**src/rtl/apb_pkg.sv**
```systemverilog
// Shared types and helpers for the APB register-file slave.
// Holds the transfer FSM states, the word-alignment shift and the strobe-width helper.
package apb_pkg;

  typedef enum logic [1:0] {
    IDLE,
    SETUP,
    ACCESS
  } apb_state_e;

  localparam int ADDR_ALIGN = 2;

  function automatic int strb_w(input int data_w);
    return data_w / 8;
  endfunction

endpackage

```
**src/rtl/apb_wait_counter.sv**
```systemverilog
// Counts access wait states; done rises once WAIT_STATES cycles have been counted.
module apb_wait_counter #(
  parameter int WAIT_STATES = 2
) (
  input  logic clk,
  input  logic rst_n,
  input  logic clear,
  input  logic enable,
  output logic done
);

  localparam int CNT_W = 4;

  logic [CNT_W-1:0] cnt;

  // Saturates at the wait-state count so done stays high until the next clear.
  always_ff @(posedge clk or negedge rst_n) begin
    if (!rst_n) begin
      cnt <= '0;
    end else if (clear) begin
      cnt <= '0;
    end else if (enable && !done) begin
      cnt <= cnt + 1'b1;
    end
  end

  assign done = (cnt == CNT_W'(WAIT_STATES));

endmodule

```
**src/rtl/apb_regfile_slave.sv**
```systemverilog
// APB slave with a DEPTH x DATA_W register file, byte strobes, fixed wait states
// and PSLVERR on bad addresses or an access phase that arrives without a setup phase.
module apb_regfile_slave
  import apb_pkg::*;
#(
  parameter int DATA_W      = 32,
  parameter int ADDR_W      = 32,
  parameter int DEPTH       = 8,
  parameter int WAIT_STATES = 2
) (
  input  logic                      PCLK,
  input  logic                      PRESET,
  input  logic                      PSEL,
  input  logic                      PENABLE,
  input  logic                      PWRITE,
  input  logic [ADDR_W-1:0]         PRWADDR,
  input  logic [DATA_W-1:0]         PRWDATA,
  input  logic [strb_w(DATA_W)-1:0] PSTRB,
  output logic [DATA_W-1:0]         PRDATA,
  output logic                      PREADY,
  output logic                      PSLVERR
);

  localparam int STRB_W = strb_w(DATA_W);
  localparam int IDX_W  = $clog2(DEPTH);
  localparam logic [ADDR_W-1:0] ADDR_LIMIT = ADDR_W'(DEPTH * 4);

  apb_state_e state, state_next;

  logic [ADDR_W-1:0] addr_q;
  logic              write_q;
  logic [DATA_W-1:0] wdata_q;
  logic [STRB_W-1:0] strb_q;
  logic [DATA_W-1:0] regs [DEPTH];

  logic             cnt_clear, cnt_enable, cnt_done;
  logic             addr_ok, violation, complete, commit;
  logic [IDX_W-1:0] idx;

  apb_wait_counter #(
    .WAIT_STATES(WAIT_STATES)
  ) u_wait (
    .clk   (PCLK),
    .rst_n (PRESET),
    .clear (cnt_clear),
    .enable(cnt_enable),
    .done  (cnt_done)
  );

  always_ff @(posedge PCLK or negedge PRESET) begin
    if (!PRESET) begin
      state <= IDLE;
    end else begin
      state <= state_next;
    end
  end

  // Dropping PSEL before completion abandons the transfer without touching the registers.
  always_comb begin
    state_next = state;
    cnt_clear  = 1'b0;
    cnt_enable = 1'b0;
    case (state)
      IDLE: begin
        if (PSEL && !PENABLE) begin
          state_next = SETUP;
        end
      end
      SETUP: begin
        cnt_clear  = 1'b1;
        state_next = ACCESS;
      end
      ACCESS: begin
        if (cnt_done) begin
          state_next = (PSEL && !PENABLE) ? SETUP : IDLE;
        end else if (!PSEL) begin
          state_next = IDLE;
        end else begin
          cnt_enable = 1'b1;
        end
      end
      default: state_next = IDLE;
    endcase
  end

  // The transfer uses the setup-phase snapshot, so later bus changes are ignored.
  always_ff @(posedge PCLK or negedge PRESET) begin
    if (!PRESET) begin
      addr_q  <= '0;
      write_q <= 1'b0;
      wdata_q <= '0;
      strb_q  <= '0;
    end else if (state == SETUP) begin
      addr_q  <= PRWADDR;
      write_q <= PWRITE;
      wdata_q <= PRWDATA;
      strb_q  <= PSTRB;
    end
  end

  assign idx     = addr_q[IDX_W+ADDR_ALIGN-1:ADDR_ALIGN];
  assign addr_ok = (addr_q[ADDR_ALIGN-1:0] == '0) && (addr_q < ADDR_LIMIT);

  // The violation response comes straight from the bus, so reset must mask it.
  assign violation = PRESET && (state == IDLE) && PSEL && PENABLE;
  assign complete  = (state == ACCESS) && cnt_done;
  assign commit    = complete && addr_ok && write_q && PSEL && PENABLE;

  assign PREADY  = violation || complete;
  assign PSLVERR = violation || (complete && !addr_ok);
  assign PRDATA  = (complete && addr_ok && !write_q) ? regs[idx] : '0;

  always_ff @(posedge PCLK or negedge PRESET) begin
    if (!PRESET) begin
      for (int i = 0; i < DEPTH; i++) begin
        regs[i] <= '0;
      end
    end else if (commit) begin
      for (int b = 0; b < STRB_W; b++) begin
        if (strb_q[b]) begin
          regs[idx][b*8 +: 8] <= wdata_q[b*8 +: 8];
        end
      end
    end
  end

endmodule

```
**config.mk**
```make
export PLATFORM = ihp-sg13g2
export DESIGN_NAME = apb_regfile_slave
export DESIGN_NICKNAME = d
export VERILOG_FILES = /design/src/rtl/apb_pkg.sv /design/src/rtl/apb_wait_counter.sv /design/src/rtl/apb_regfile_slave.sv
export SDC_FILE = /design/constraint.sdc
export NUM_CORES = 1
export LEC_CHECK = 0
export BUFFER_PORTS_ARGS = -buffer_cell sg13g2_buf_2
export CORE_MARGIN = 24
export CORE_UTILIZATION = 25
export CTS_BUF_LIST = sg13g2_buf_16
export DETAILED_ROUTE_END_ITERATION = 8
export PLACE_DENSITY = 0.51
export SETUP_SLACK_MARGIN = 0.3
export SYNTH_ARGS = -nofsm -noshare
export SYNTH_HDL_FRONTEND = slang
export SYNTH_HIERARCHICAL = 1
export SYNTH_SLANG_ARGS = --single-unit
```
**constraint.sdc**
```tcl
create_clock -name PCLK -period 1.5 [get_ports PCLK]
set_input_delay 0.45 -clock PCLK [delete_from_list [all_inputs] [get_ports PCLK]]
set_output_delay 0.45 -clock PCLK [all_outputs]
set_load 0.005 [all_outputs]
```
After elaboration in Yosys (flattened, before gate mapping)

Index checks and enable logic that the tools add are counted.

Bitwise operators: 1
$lt $le $gt $ge: 3
Equality and inequality tests: 5
$add $sub $neg: 1
Mux-type cells: 34
Reduce and logical (&&, ||, !) cells: 24

Operator list:

| operator            | count |
|---|---|
| $mux 256            | 7 |
| $bwmux 256          | 4 |
| $demux 32 s3        | 4 |
| $mux 32             | 4 |
| $bmux 32 s3         | 1 |
| $lt 32x6->1 const B | 1 |
| $mux 24             | 1 |
| $mux 16             | 1 |
| $logic_and 1x1->1   | 14 |
| $mux 4              | 2 |
| $mux 8              | 1 |
| $mux 2              | 3 |
| $pmux 2 s3          | 1 |
| $mux 1              | 5 |
| $add 4x1->4 const B | 1 |
| $eq 4x2->1 const B  | 1 |
| $ge 4x4->1 const B  | 1 |
| $logic_not 1->1     | 4 |
| $logic_not 2->1     | 2 |
| $lt 4x1->1 const B  | 1 |
| $not 3->4           | 1 |
| $ne 3x3->1 const B  | 1 |
| $eq 2x1->1 const B  | 1 |
| $eq 2x2->1 const B  | 1 |
| other kinds (4)     | 5 |

Logic and storage cells: 82
Input bits: 73
Output and inout bits: 34
Register bits: 331

Logic depth before layout (Yosys ltp)

Gate-level depths: netlist (run 1).

Word-level depth: 16
Depth in mapped cells: 9
Mapped depth without buffers: 7

Modules after synthesis

The synthesis (run 1) kept the hierarchy.

By module, submodules not included:

| module            | area an instance (µm²) | instances | cells an instance |
|---|---|---|---|
| apb_regfile_slave | 28223.3                | 1         | 1104 |
| apb_wait_counter  | 344.7                  | 1         | 19 |

Worst setup path before layout (run 1)

No wires, ideal clock.

Path kind: register -> output
Start point: register addr_q[0]
End point: output port PRDATA[0]
Path slack: 24 ps
Path buffers: 3
Required time: 1050 ps
Cell stages (with the launch flop): 8
Data arrival time: 1026 ps
Cells stage by stage: dfrbpq_1 > nor4_2 > nand4_1 > buf_4 > or4_1 > buf_2 > buf_4 > a21oi_1

Longest elaborated chain between the ends: 5
Elaborated cells on any way between the ends: 6
Those cells by class: 1 x order compare; 1 x mux; 4 x reduce/logical

RTL lines:

| item                                                  | line                     | text |
|---|---|---|
| start: declaration                                    | apb_regfile_slave.sv:30  | `logic [ADDR_W-1:0] addr_q;` |
| start signal: assignment                              | apb_regfile_slave.sv:89  | `addr_q <= '0;` |
| start signal: assignment                              | apb_regfile_slave.sv:94  | `addr_q <= PRWADDR;` |
| $lt 32x6->1 / $logic_not 2->1 (equally long branches) | apb_regfile_slave.sv:102 | `assign addr_ok = (addr_q[ADDR_ALIGN-1:0] == '0) && (addr_q < ADDR_LIMIT);` |
| $logic_and 1x1->1 (*)                                 | apb_regfile_slave.sv:102 |  |
| $logic_and 1x1->1 (*) (2 in series)                   | apb_regfile_slave.sv:111 | `assign PRDATA = (complete && addr_ok && !write_q) ? regs[idx] : '0;` |
| $mux 32 (*)                                           | apb_regfile_slave.sv:111 |  |
| end: declaration                                      | apb_regfile_slave.sv:19  | `output logic [DATA_W-1:0] PRDATA,` |

Mark *: on every way between the ends. The rest lies on a longest branch, timed or not.

Worst setup path after layout (run 1)

Start point: register u_wait.cnt[2]
End point: register u_wait.cnt[3]

Longest elaborated chain between the ends: 5
Elaborated cells on any way between the ends: 9
Those cells by class: 1 x add/sub; 1 x eq/ne; 4 x mux; 3 x reduce/logical

RTL lines:

| item                                                | line                   | text |
|---|---|---|
| start: declaration                                  | apb_wait_counter.sv:14 | `logic [CNT_W-1:0] cnt;` |
| start signal: assignment                            | apb_wait_counter.sv:23 | `cnt <= cnt + 1'b1;` |
| branches (longest 5 deep; another with $add 4x1->4) | --                     |  |

Several ways; the timed one is not identified. The select of a mux whose other input is x is not followed.
A chain may end at the register's enable or synchronous reset.

==> results.yml, run 1 <==
worst_setup_path:
  ff2ff_path_depth: 24
  required_ns: 1.66
  startpoint_type: "register"
  crit_type: "reg2reg"
  worstReg2RegEnd: "u_wait/cnt[3]$_DFFE_PN0P_"
  cp_max_fo: 2
  worstPathArrival_ns: 2.26
  cp-end-kind: "register"
  r2r_start: "u_wait/cnt[2]$_DFFE_PN0P_"
  r2r_slack_ns: -0.59
timing:
  hold_viol_final: 0
  finalCritPeriodShare_pct: 139
  slew_headroom_pct: 88.1
  drv_slew: 0
  tightest_slew_ns: 0.298
  fin_skew_ns: 0.0134
  drv_fanout: 0
  fin_ws_ns: -0.592
  final.min_clock_period_ns: 2.09
  setup_violations: 292
  rsz0062_at_grt: "true"
  fmax_mhz: 478
  hold_ws_ns: 0.298
  tns_ns: -35.48
synth:
  yosysUniqueCellTypes: 34
  ys_warn_count: 4
  yosys.area.top_type: "dfrbpq_1"
  ys_seq_elements: 331
  synth_area_um2: 28600
  yosys.area.top_type_share_pct: 56.8
  yosys-top-cells-area: "dfrbpq_1, mux2_1, nor4_2"
  synth_cells: 1123
  ys_seq_area_share_pct: 56.8
  synth_area_per_cell_um2: 25.4
  synth-main-ff-cell: "dfrbpq_1"
  synth_common_cells: "mux2_1, dfrbpq_1, buf_1"
  synthMostInstantiatedCell: "mux2_1"
  syn-num-nets: 1196
clock_tree:
  htree_levels: 3
  cts_tree: "built"
  holdBufCountCts: 0
  clk_pin_slew_ns: 0.02
  cts-buffers-inserted: 51
  clkSinkCount: 331
  cts_buffer_depth: 3
  clock_latency_ns: 0.29
  cts-root-buf: "buf_16"
final_layout:
  drive_gt1_share_pct: 26.7
  layout.cells.non_filler: 1514
  antennaDiodeCount: 0
  syn_to_final_growth_pct: 22.2
  fin_nets: 1582
  fillers: 7055
detailed_routing:
  via_per_inst: 6.60
  wl_per_cell_um: 41.0
  dr.pass1.iters: 4
  wirelength_mm: 62.1
  postRouteAntennaNets: 0
  vias: 9990
  route.detailed.drc: 0
  drtIter0Drc: 413
status:
  status: "finished, violations left"
  violations: "setup timing"
die:
  start_util_pct: 25.4
  rows: 88
  dieHeight_um: 386
  tap_cells: 0
  die_area_um2: 149000
  io_pins: 107
  core_um2: 112000
  die_x_um: 386
pwr:
  totalPowerFinal_mw: 27.8
  vdd_ir_drop_max_v: 0.00965
  p_per_area_nw_per_um2: 796
  cellLeakagePower_nw: 5130
placement:
  dp.cells: 1427
  hpwl_mm: 45.6
  gp_congestion: 0.509
  numPortBuffers: 106
global_routing:
  grt_use_metal2_pct: 11.8
  grt_max_degree: 9
  antenna_found_initial: 0
  grt_pass1_wl_mm: 91.4
  metal3_usage_pct: 10.0
  use_metal4_pct: 0
  top_usage_layer: "Metal2"
  grt_usage_pct: 5.44
  grt_pass1_vias: 11562
  grt-ovfl-total: 0
min_path:
  min_delay_path_depth: 2
  min_from: "strb_q[3]$_DFFE_PN0P_"
  whs_endpoint: "strb_q[3]$_DFFE_PN0P_"
  hold_path.class: "reg2reg"
run:
  maxCapViolations: 0
-- kinds of logic after synthesis --
logic type / Yosys count / share of synthesized area [%]
multiplexers: 376 / 25.3
flip-flops: 331 / 56.8
AND/OR/NAND/NOR: 151 / 6.41
buffers and inverters: 136 / 6.46
AO/OA/AOI/OAI: 126 / 4.94
XOR/XNOR: 3 / 0.152
-- per-layer routing --
layer	share of wire (%)	vias up	wire length (um)
Metal4	0.73	0	455
Metal3	50	61	31200
Metal2	49	4750	30500
Metal1	-	5179	-
Metal5	0	-	0
-- through the flow --
stage	util [%]	instance area (um^2)	worst slack, ns
after floorplan	-	28800	0.0410
after global placement	28.1	31600	-0.308
after detailed placement	28.1	31600	-0.308
after CTS	30.6	34400	-0.624
after global routing	31.1	34900	-0.709
final	31.1	34900	-0.592
-- repair_timing --
item / in CTS / in global routing
resized for setup: 16 / 43
setup buffers: 2 / 27
pin swaps: 4 / 42
endpoints found under the setup margin: 322 / 337
-- where the power goes --
part	switching, mW	internal [mW]
registers	0.339	13.3
logic	2.90	2.93
clock network	2.74	5.61
total	5.98	21.8
-- worst max-delay path, cell delays in order, from the launching register on --
cell and delay (ns):
dfrbpq_1 0.19, buf_1 0.07, buf_1 0.06, buf_1 0.07
buf_1 0.07, buf_1 0.07, buf_1 0.07, buf_1 0.06
buf_1 0.07, buf_1 0.06, buf_1 0.07, buf_1 0.08
buf_1 0.07, buf_1 0.06, buf_1 0.06, buf_1 0.06
buf_1 0.06, buf_1 0.07, buf_1 0.07, buf_1 0.07
buf_1 0.08, buf_2 0.09, nand4_1 0.15, xor2_1 0.13
nor2_1 0.06
-- cell type report --
cell class              instances  area [um^2]  share of cell area [%]
clock buffers                  58         2630                    7.54
inverters                       9         50.8                   0.146
multi-input cells             656        10700                    30.7
flip-flops and latches        331        16200                    46.5
repair buffers                460         5300                    15.2
-- worst max-delay path by stage --
stage                                          from  slack (ns)                        end
after global routing         addr_q[19]$_DFFE_PN0P_       -0.71                 PRDATA[27]
after CTS                     addr_q[8]$_DFFE_PN0P_       -0.62                 PRDATA[19]
after global placement       addr_q[26]$_DFFE_PN0P_       -0.31                  PRDATA[9]
after floorplan              addr_q[20]$_DFFE_PN0P_        0.04                  PRDATA[0]
final                     u_wait/cnt[2]$_DFFE_PN0P_       -0.59  u_wait/cnt[3]$_DFFE_PN0P_
after detailed placement     addr_q[26]$_DFFE_PN0P_       -0.31                 PRDATA[10]
-- registers in the layout, indices dropped and copies added, names as in the netlist --
| register | flops |
|---|---|
| state | 2 |
| u_wait/cnt | 4 |
| regs | 256 |
| write_q | 1 |
| addr_q | 32 |
| strb_q | 4 |
| wdata_q | 32 |
-- cell usage in the layout (no fill, tap or decap), types with 7 or more instances in the layout --
cell        n
mux4_1     20
buf_2     160
nand2b_1   14
nor2_1      8
a21oi_2    30
a22oi_1    39
mux2_1    356
nand2_1    32
nand3_1    15
a21o_1     20
nor4_2     38
buf_1     199
inv_1       8
buf_8      76
dfrbpq_1  326
a221oi_1   23
or2_1       7
buf_4      17
buf_16     66
o21ai_1    11
Power figures use the tool's default switching activity.
==> run 2, diff against run 1 <==
--- a/config.mk
+++ b/config.mk
@@ -11,6 +11,7 @@
 export CTS_BUF_LIST = sg13g2_buf_16
 export DETAILED_ROUTE_END_ITERATION = 8
 export PLACE_DENSITY = 0.51
+export RECOVER_POWER = 100
 export SETUP_SLACK_MARGIN = 0.3
 export SYNTH_ARGS = -nofsm -noshare
 export SYNTH_HDL_FRONTEND = slang
==> run 2 against run 1 <==
  * The run still ends with setup timing unresolved
  * Power hardly changed
  * Sequential share of layout area is 0.17 points higher
  * Combinational power hardly changed
  * First-iteration DRC count is 14% lower
  * Wire length is 0.13% higher
  * Critical endpoint unchanged
  * Largest power group unchanged
==> results.yml, run 2 (synthesis gave the netlist of run 1 again) <==
worst_setup_path:
  crit_family: "buffers and inverters"
  r2r_start: "u_wait/cnt[2]$_DFFE_PN0P_"
  crit_cells: 24
  worstPathArrival_ns: 2.28
  crit_type: "reg2reg"
  crit_chain: "buf_1, buf_1, buf_1, buf_1, buf_1, buf_1, buf_1, buf_1, buf_1, buf_1, buf_1, buf_1, buf_1, buf_1, buf_1, buf_1, buf_1, buf_1, buf_1, buf_1, buf_2, nand4_1, xor2_1, nor2_1"
  cp-end-kind: "register"
  ff2ff_path_depth: 24
  required_ns: 1.66
  startpoint_type: "register"
  worstReg2RegEnd: "u_wait/cnt[3]$_DFFE_PN0P_"
  critPathSlowestCell: "dfrbpq_1"
  r2r_slack_ns: -0.62
  max_stage_delay_ns: 0.19
  crit_buf_inv: 21
  cp_max_fo: 2
  crit_top_cell: "buf_1"
die:
  dieHeight_um: 386
  start_util_pct: 25.4
  core_um2: 112000
  die_x_um: 386
  rows: 88
  die_area_um2: 149000
  tap_cells: 0
  io_pins: 107
placement:
  hpwl_mm: 45.6
  dp.cells: 1427
  gp_congestion: 0.509
  numPortBuffers: 106
final_layout:
  mostFrequentLayoutCells: "mux2_1, dfrbpq_1, buf_1"
  drive_gt1_share_pct: 25.4
  largest_register_ffs: 256
  fin_nets: 1582
  top_regs: "regs: 256 flops, addr_q: 32 flops, wdata_q: 32 flops"
  layout.cells.non_filler: 1514
  layout_commonest_cell: "mux2_1"
  antennaDiodeCount: 0
  top_register: "regs"
  syn_to_final_growth_pct: 21.8
  fin_util_pct: 30.9
pwr:
  cellLeakagePower_nw: 5130
  vdd_ir_drop_max_v: 0.00965
  p_per_area_nw_per_um2: 798
clock_tree:
  holdBufCountCts: 0
  cts-buffers-inserted: 51
  cts_tree: "built"
  cts_buffer_depth: 3
  clock_latency_ns: 0.29
  cts-root-buf: "buf_16"
  htree_levels: 3
  clkSinkCount: 331
  clk_pin_slew_ns: 0.02
timing:
  fmax_mhz: 472
  drv_slew: 0
  final.min_clock_period_ns: 2.12
  fin_skew_ns: 0.0135
  finalCritPeriodShare_pct: 141
  fin_ws_ns: -0.620
  rsz0062_at_grt: "true"
  drv_fanout: 0
  setup_violations: 301
  tightest_slew_ns: 0.525
  hold_viol_final: 0
  slew_headroom_pct: 79.0
detailed_routing:
  vias: 9981
  dr.pass1.iters: 4
  drtIter0Drc: 354
  wl_metal2_mm: 30.7
  postRouteAntennaNets: 0
  wirelength_mm: 62.2
  metal3_length_mm: 31.2
  via_per_inst: 6.59
  metal4_length_um: 350
  route.detailed.drc: 0
  wl_per_cell_um: 41.1
global_routing:
  grt_pass1_vias: 11562
  grt_usage_pct: 5.44
  grt_pass1_wl_mm: 91.4
  antenna_found_initial: 0
  grt_max_degree: 9
  grt-ovfl-total: 0
run:
  maxCapViolations: 0
min_path:
  whs_endpoint: "strb_q[3]$_DFFE_PN0P_"
  min_delay_path_depth: 2
  min_from: "strb_q[3]$_DFFE_PN0P_"
  hold_path.class: "reg2reg"
status:
  violations: "setup timing"
  status: "finished, violations left"
## run 2: through the flow
stage	power [mW]	TNS (ns)	setup slack [ns]	area (um^2)	hold WS [ns]
6_report	27.8	-47.17	-0.620	34800	0.300
5_1_grt	28.8	-94.81	-0.709	34800	0.252
4_1_cts	27.9	-64.02	-0.624	34400	0.291
3_5_place_dp	19.5	-57.82	-0.308	31600	0.295
3_3_place_gp	19.5	-57.79	-0.308	31600	0.288
2_1_floorplan	16.7	0	0.0410	28800	0.277
## run 2: power breakdown
group / switching (mW) / internal (mW)
Combinational: 2.90 / 2.91
Clock: 2.75 / 5.61
Sequential: 0.341 / 13.3
Total: 5.99 / 21.8
## run 2: worst max-delay path by stage
stage	startpoint	endpoint	slack [ns]
2_1_floorplan	addr_q[20]$_DFFE_PN0P_	PRDATA[0]	0.04
3_3_place_gp	addr_q[26]$_DFFE_PN0P_	PRDATA[9]	-0.31
3_5_place_dp	addr_q[26]$_DFFE_PN0P_	PRDATA[10]	-0.31
4_1_cts	addr_q[8]$_DFFE_PN0P_	PRDATA[19]	-0.62
5_1_grt	addr_q[19]$_DFFE_PN0P_	PRDATA[27]	-0.71
6_report	u_wait/cnt[2]$_DFFE_PN0P_	u_wait/cnt[3]$_DFFE_PN0P_	-0.62
## run 2: area by class of cell
cell class	count	area, um^2
Sequential cell	331	16200
Inverter	9	50.8
Timing Repair Buffer	460	5180
Fill cell	7070	77600
Clock buffer	58	2630
Multi-Input combinational cell	656	10700
## run 2: per-layer routing
| metal | track usage [%] | vias to the layer above | part of all wire (%) |
|---|---|---|---|
| Metal1 | - | 5175 | - |
| Metal2 | 11.8 | 4743 | 49 |
| Metal3 | 10.0 | 63 | 50 |
| Metal4 | 0 | 0 | 0.56 |
| Metal5 | 0 | - | 0 |
## run 2: what timing repair did
item,in CTS,in global routing
pin swaps,4,42
setup endpoints to repair,322,337
gates resized for setup,16,43
setup buffers,2,27
## run 2: worst register-to-register path, stage delays in order (launching register included)
cell	delay (ns)
dfrbpq_1	0.19
buf_1	0.07
buf_1	0.06
buf_1	0.07
buf_1	0.07
buf_1	0.07
buf_1	0.07
buf_1	0.07
buf_1	0.07
buf_1	0.07
buf_1	0.07
buf_1	0.08
buf_1	0.07
buf_1	0.06
buf_1	0.06
buf_1	0.07
buf_1	0.06
buf_1	0.07
buf_1	0.07
buf_1	0.07
buf_1	0.09
buf_2	0.10
nand4_1	0.15
xor2_1	0.13
nor2_1	0.06
==> run 3, diff against run 2 <==
--- a/config.mk
+++ b/config.mk
@@ -10,7 +10,7 @@
 export CORE_UTILIZATION = 25
 export CTS_BUF_LIST = sg13g2_buf_16
 export DETAILED_ROUTE_END_ITERATION = 8
-export PLACE_DENSITY = 0.51
+export PLACE_DENSITY = 0.49
 export RECOVER_POWER = 100
 export SETUP_SLACK_MARGIN = 0.3
 export SYNTH_ARGS = -nofsm -noshare
==> constraint.sdc (replaced) <==
create_clock -name PCLK -period 2.2 [get_ports PCLK]
set_input_delay 0.66 -clock PCLK [delete_from_list [all_inputs] [get_ports PCLK]]
set_output_delay 0.66 -clock PCLK [all_outputs]
set_load 0.005 [all_outputs]
==> run 3 against run 2 <==
  * Sequential share of layout area is 2.5 points higher
  * Register-to-register slack better by 0.50 ns
  * Power is 34% lower
  * Critical endpoint is now u_wait/cnt[0]$_DFFE_PN0P_
  * Clock power is 32% lower
  * The flow still finishes with violations (setup timing)
  * Critical path depth is 4 higher
  * Fmax is 8.6% lower
  * Worst setup slack better by 0.50 ns
  * Highest routed layer is now Metal5
  * Critical path type unchanged
==> results.yml, run 3 (synthesis gave the netlist of run 1 again) <==
clock_tree:
  htree_levels: 3
  cts_buffer_depth: 3
  clk_pin_slew_ns: 0.03
  holdBufCountCts: 0
  clock_latency_ns: 0.28
  clkSinkCount: 331
  cts_tree: "built"
  cts-buffers-inserted: 51
  cts-root-buf: "buf_16"
final_layout:
  layout.cells.non_filler: 1431
  drive_gt1_share_pct: 23.4
  top_register: "regs"
  layout_commonest_cell: "mux2_1"
  top_regs: "regs: 256 flops, addr_q: 32 flops, wdata_q: 32 flops"
  syn_to_final_growth_pct: 15.6
  mostFrequentLayoutCells: "mux2_1, dfrbpq_1, buf_1"
  fillers: 7181
  antennaDiodeCount: 0
  largest_register_ffs: 256
  fin_nets: 1499
detailed_routing:
  postRouteAntennaNets: 0
  via_per_inst: 6.78
  metal3_length_mm: 30.3
  wl_metal2_mm: 31.0
  route.detailed.drc: 0
  top_layer_used: "Metal5"
  vias: 9709
  drtIter0Drc: 384
  dr.pass1.iters: 4
  metal4_length_um: 322
  wl_per_cell_um: 43.1
  wirelength_mm: 61.7
pwr:
  cellLeakagePower_nw: 5190
  totalPowerFinal_mw: 18.4
  vdd_ir_drop_max_v: 0.0101
  p_per_area_nw_per_um2: 558
die:
  start_util_pct: 25.4
  die_x_um: 386
  dieHeight_um: 386
  rows: 88
  io_pins: 107
  die_area_um2: 149000
  tap_cells: 0
  core_um2: 112000
worst_setup_path:
  required_ns: 2.36
  r2r_start: "u_wait/cnt[2]$_DFFE_PN0P_"
  startpoint_type: "register"
  worstPathArrival_ns: 2.48
  crit_top_cell: "buf_1"
  max_stage_delay_ns: 0.20
  crit_type: "reg2reg"
  ff2ff_path_depth: 28
  critPathSlowestCell: "dfrbpq_1"
  crit_end: "u_wait/cnt[0]$_DFFE_PN0P_"
  cp_max_fo: 3
  cp-end-kind: "register"
  worstReg2RegEnd: "u_wait/cnt[0]$_DFFE_PN0P_"
  cp-startpoint: "u_wait/cnt[2]$_DFFE_PN0P_"
  r2r_slack_ns: -0.12
global_routing:
  grt-ovfl-total: 0
  grt_max_degree: 9
  antenna_found_initial: 0
  grt_pass1_wl_mm: 89.6
  grt_usage_pct: 5.34
  grt_pass1_vias: 11112
timing:
  drv_slew: 0
  slew_headroom_pct: 84.0
  final.min_clock_period_ns: 2.32
  fmax_mhz: 431
  finalCritPeriodShare_pct: 105
  hold_ws_ns: 0.295
  tightest_slew_ns: 0.401
  fin_ws_ns: -0.120
  hold_viol_final: 0
  drv_fanout: 0
  fin_skew_ns: 0.00627
  rsz0062_at_grt: "true"
  setup_violations: 1
placement:
  numPortBuffers: 106
  gp_congestion: 0.513
  place_ws_ns: -0.0190
  dp.cells: 1328
  hpwl_mm: 45.0
run:
  maxCapViolations: 0
status:
  status: "finished, violations left"
  violations: "setup timing"
min_path:
  hold_path.class: "reg2reg"
run 3: cell count changes in the layout (fill, tap and decap cells not counted), moves of 3 or more:
cell	delta
buf_1	-31
buf_2	+18
buf_4	-3
buf_16	-3
buf_8	-64
run 3: through the flow:
stage / cell area, um^2 / setup TNS (ns) / util, %
after floorplan: 28600 / 0 / -
after global placement: 29500 / 0 / 26.3
after detailed placement: 29500 / -0.0190 / 26.3
after CTS: 32600 / -0.391 / 29.0
after global routing: 33000 / -4.18 / 29.4
final: 33000 / -0.120 / 29.4
run 3: report_power, final:
part	internal [mW]	switching, mW	total, mW
Clock	3.83	1.88	5.71
Combinational	1.54	1.89	3.43
Sequential	9.05	0.252	9.30
run 3: how the worst min path moves through the flow:
stage,slack [ns],from,depth (start not counted),end
finish,0.30,strb_q[3]$_DFFE_PN0P_,2,strb_q[3]$_DFFE_PN0P_
global route,0.31,strb_q[3]$_DFFE_PN0P_,2,strb_q[3]$_DFFE_PN0P_
global placement,0.29,strb_q[1]$_DFFE_PN0P_,2,strb_q[1]$_DFFE_PN0P_
detailed placement,0.29,strb_q[3]$_DFFE_PN0P_,2,strb_q[3]$_DFFE_PN0P_
CTS,0.30,strb_q[3]$_DFFE_PN0P_,2,strb_q[3]$_DFFE_PN0P_
floorplan,0.28,strb_q[0]$_DFFE_PN0P_,2,strb_q[0]$_DFFE_PN0P_
run 3: worst max-delay path: cells and delay by family (launching register included):
family,cells,cell delay (ns)
compound gates,2,0.16
buf+inv,25,1.70
flops,1,0.20
simple gates,1,0.14
run 3: layout make-up:
cell class                      instances  area, um^2  area share (%)
Sequential cell                       331       16200            49.1
Multi-Input combinational cell        656       10700            32.4
Timing Repair Buffer                  377        3430            10.4
Clock buffer                           58        2630            7.96
Inverter                                9        54.4           0.165
run 3: per-layer routing:
metal	GRT usage, %	vias up
Metal5	0.0160	-
Metal4	0	2
Metal3	9.59	60
Metal2	11.9	4649
Metal1	-	4998
run 3: repair_timing:
item,in CTS,in global routing
setup buffers,12,33
gates resized for setup,65,22
setup endpoints to repair,131,178
pin swaps,6,0
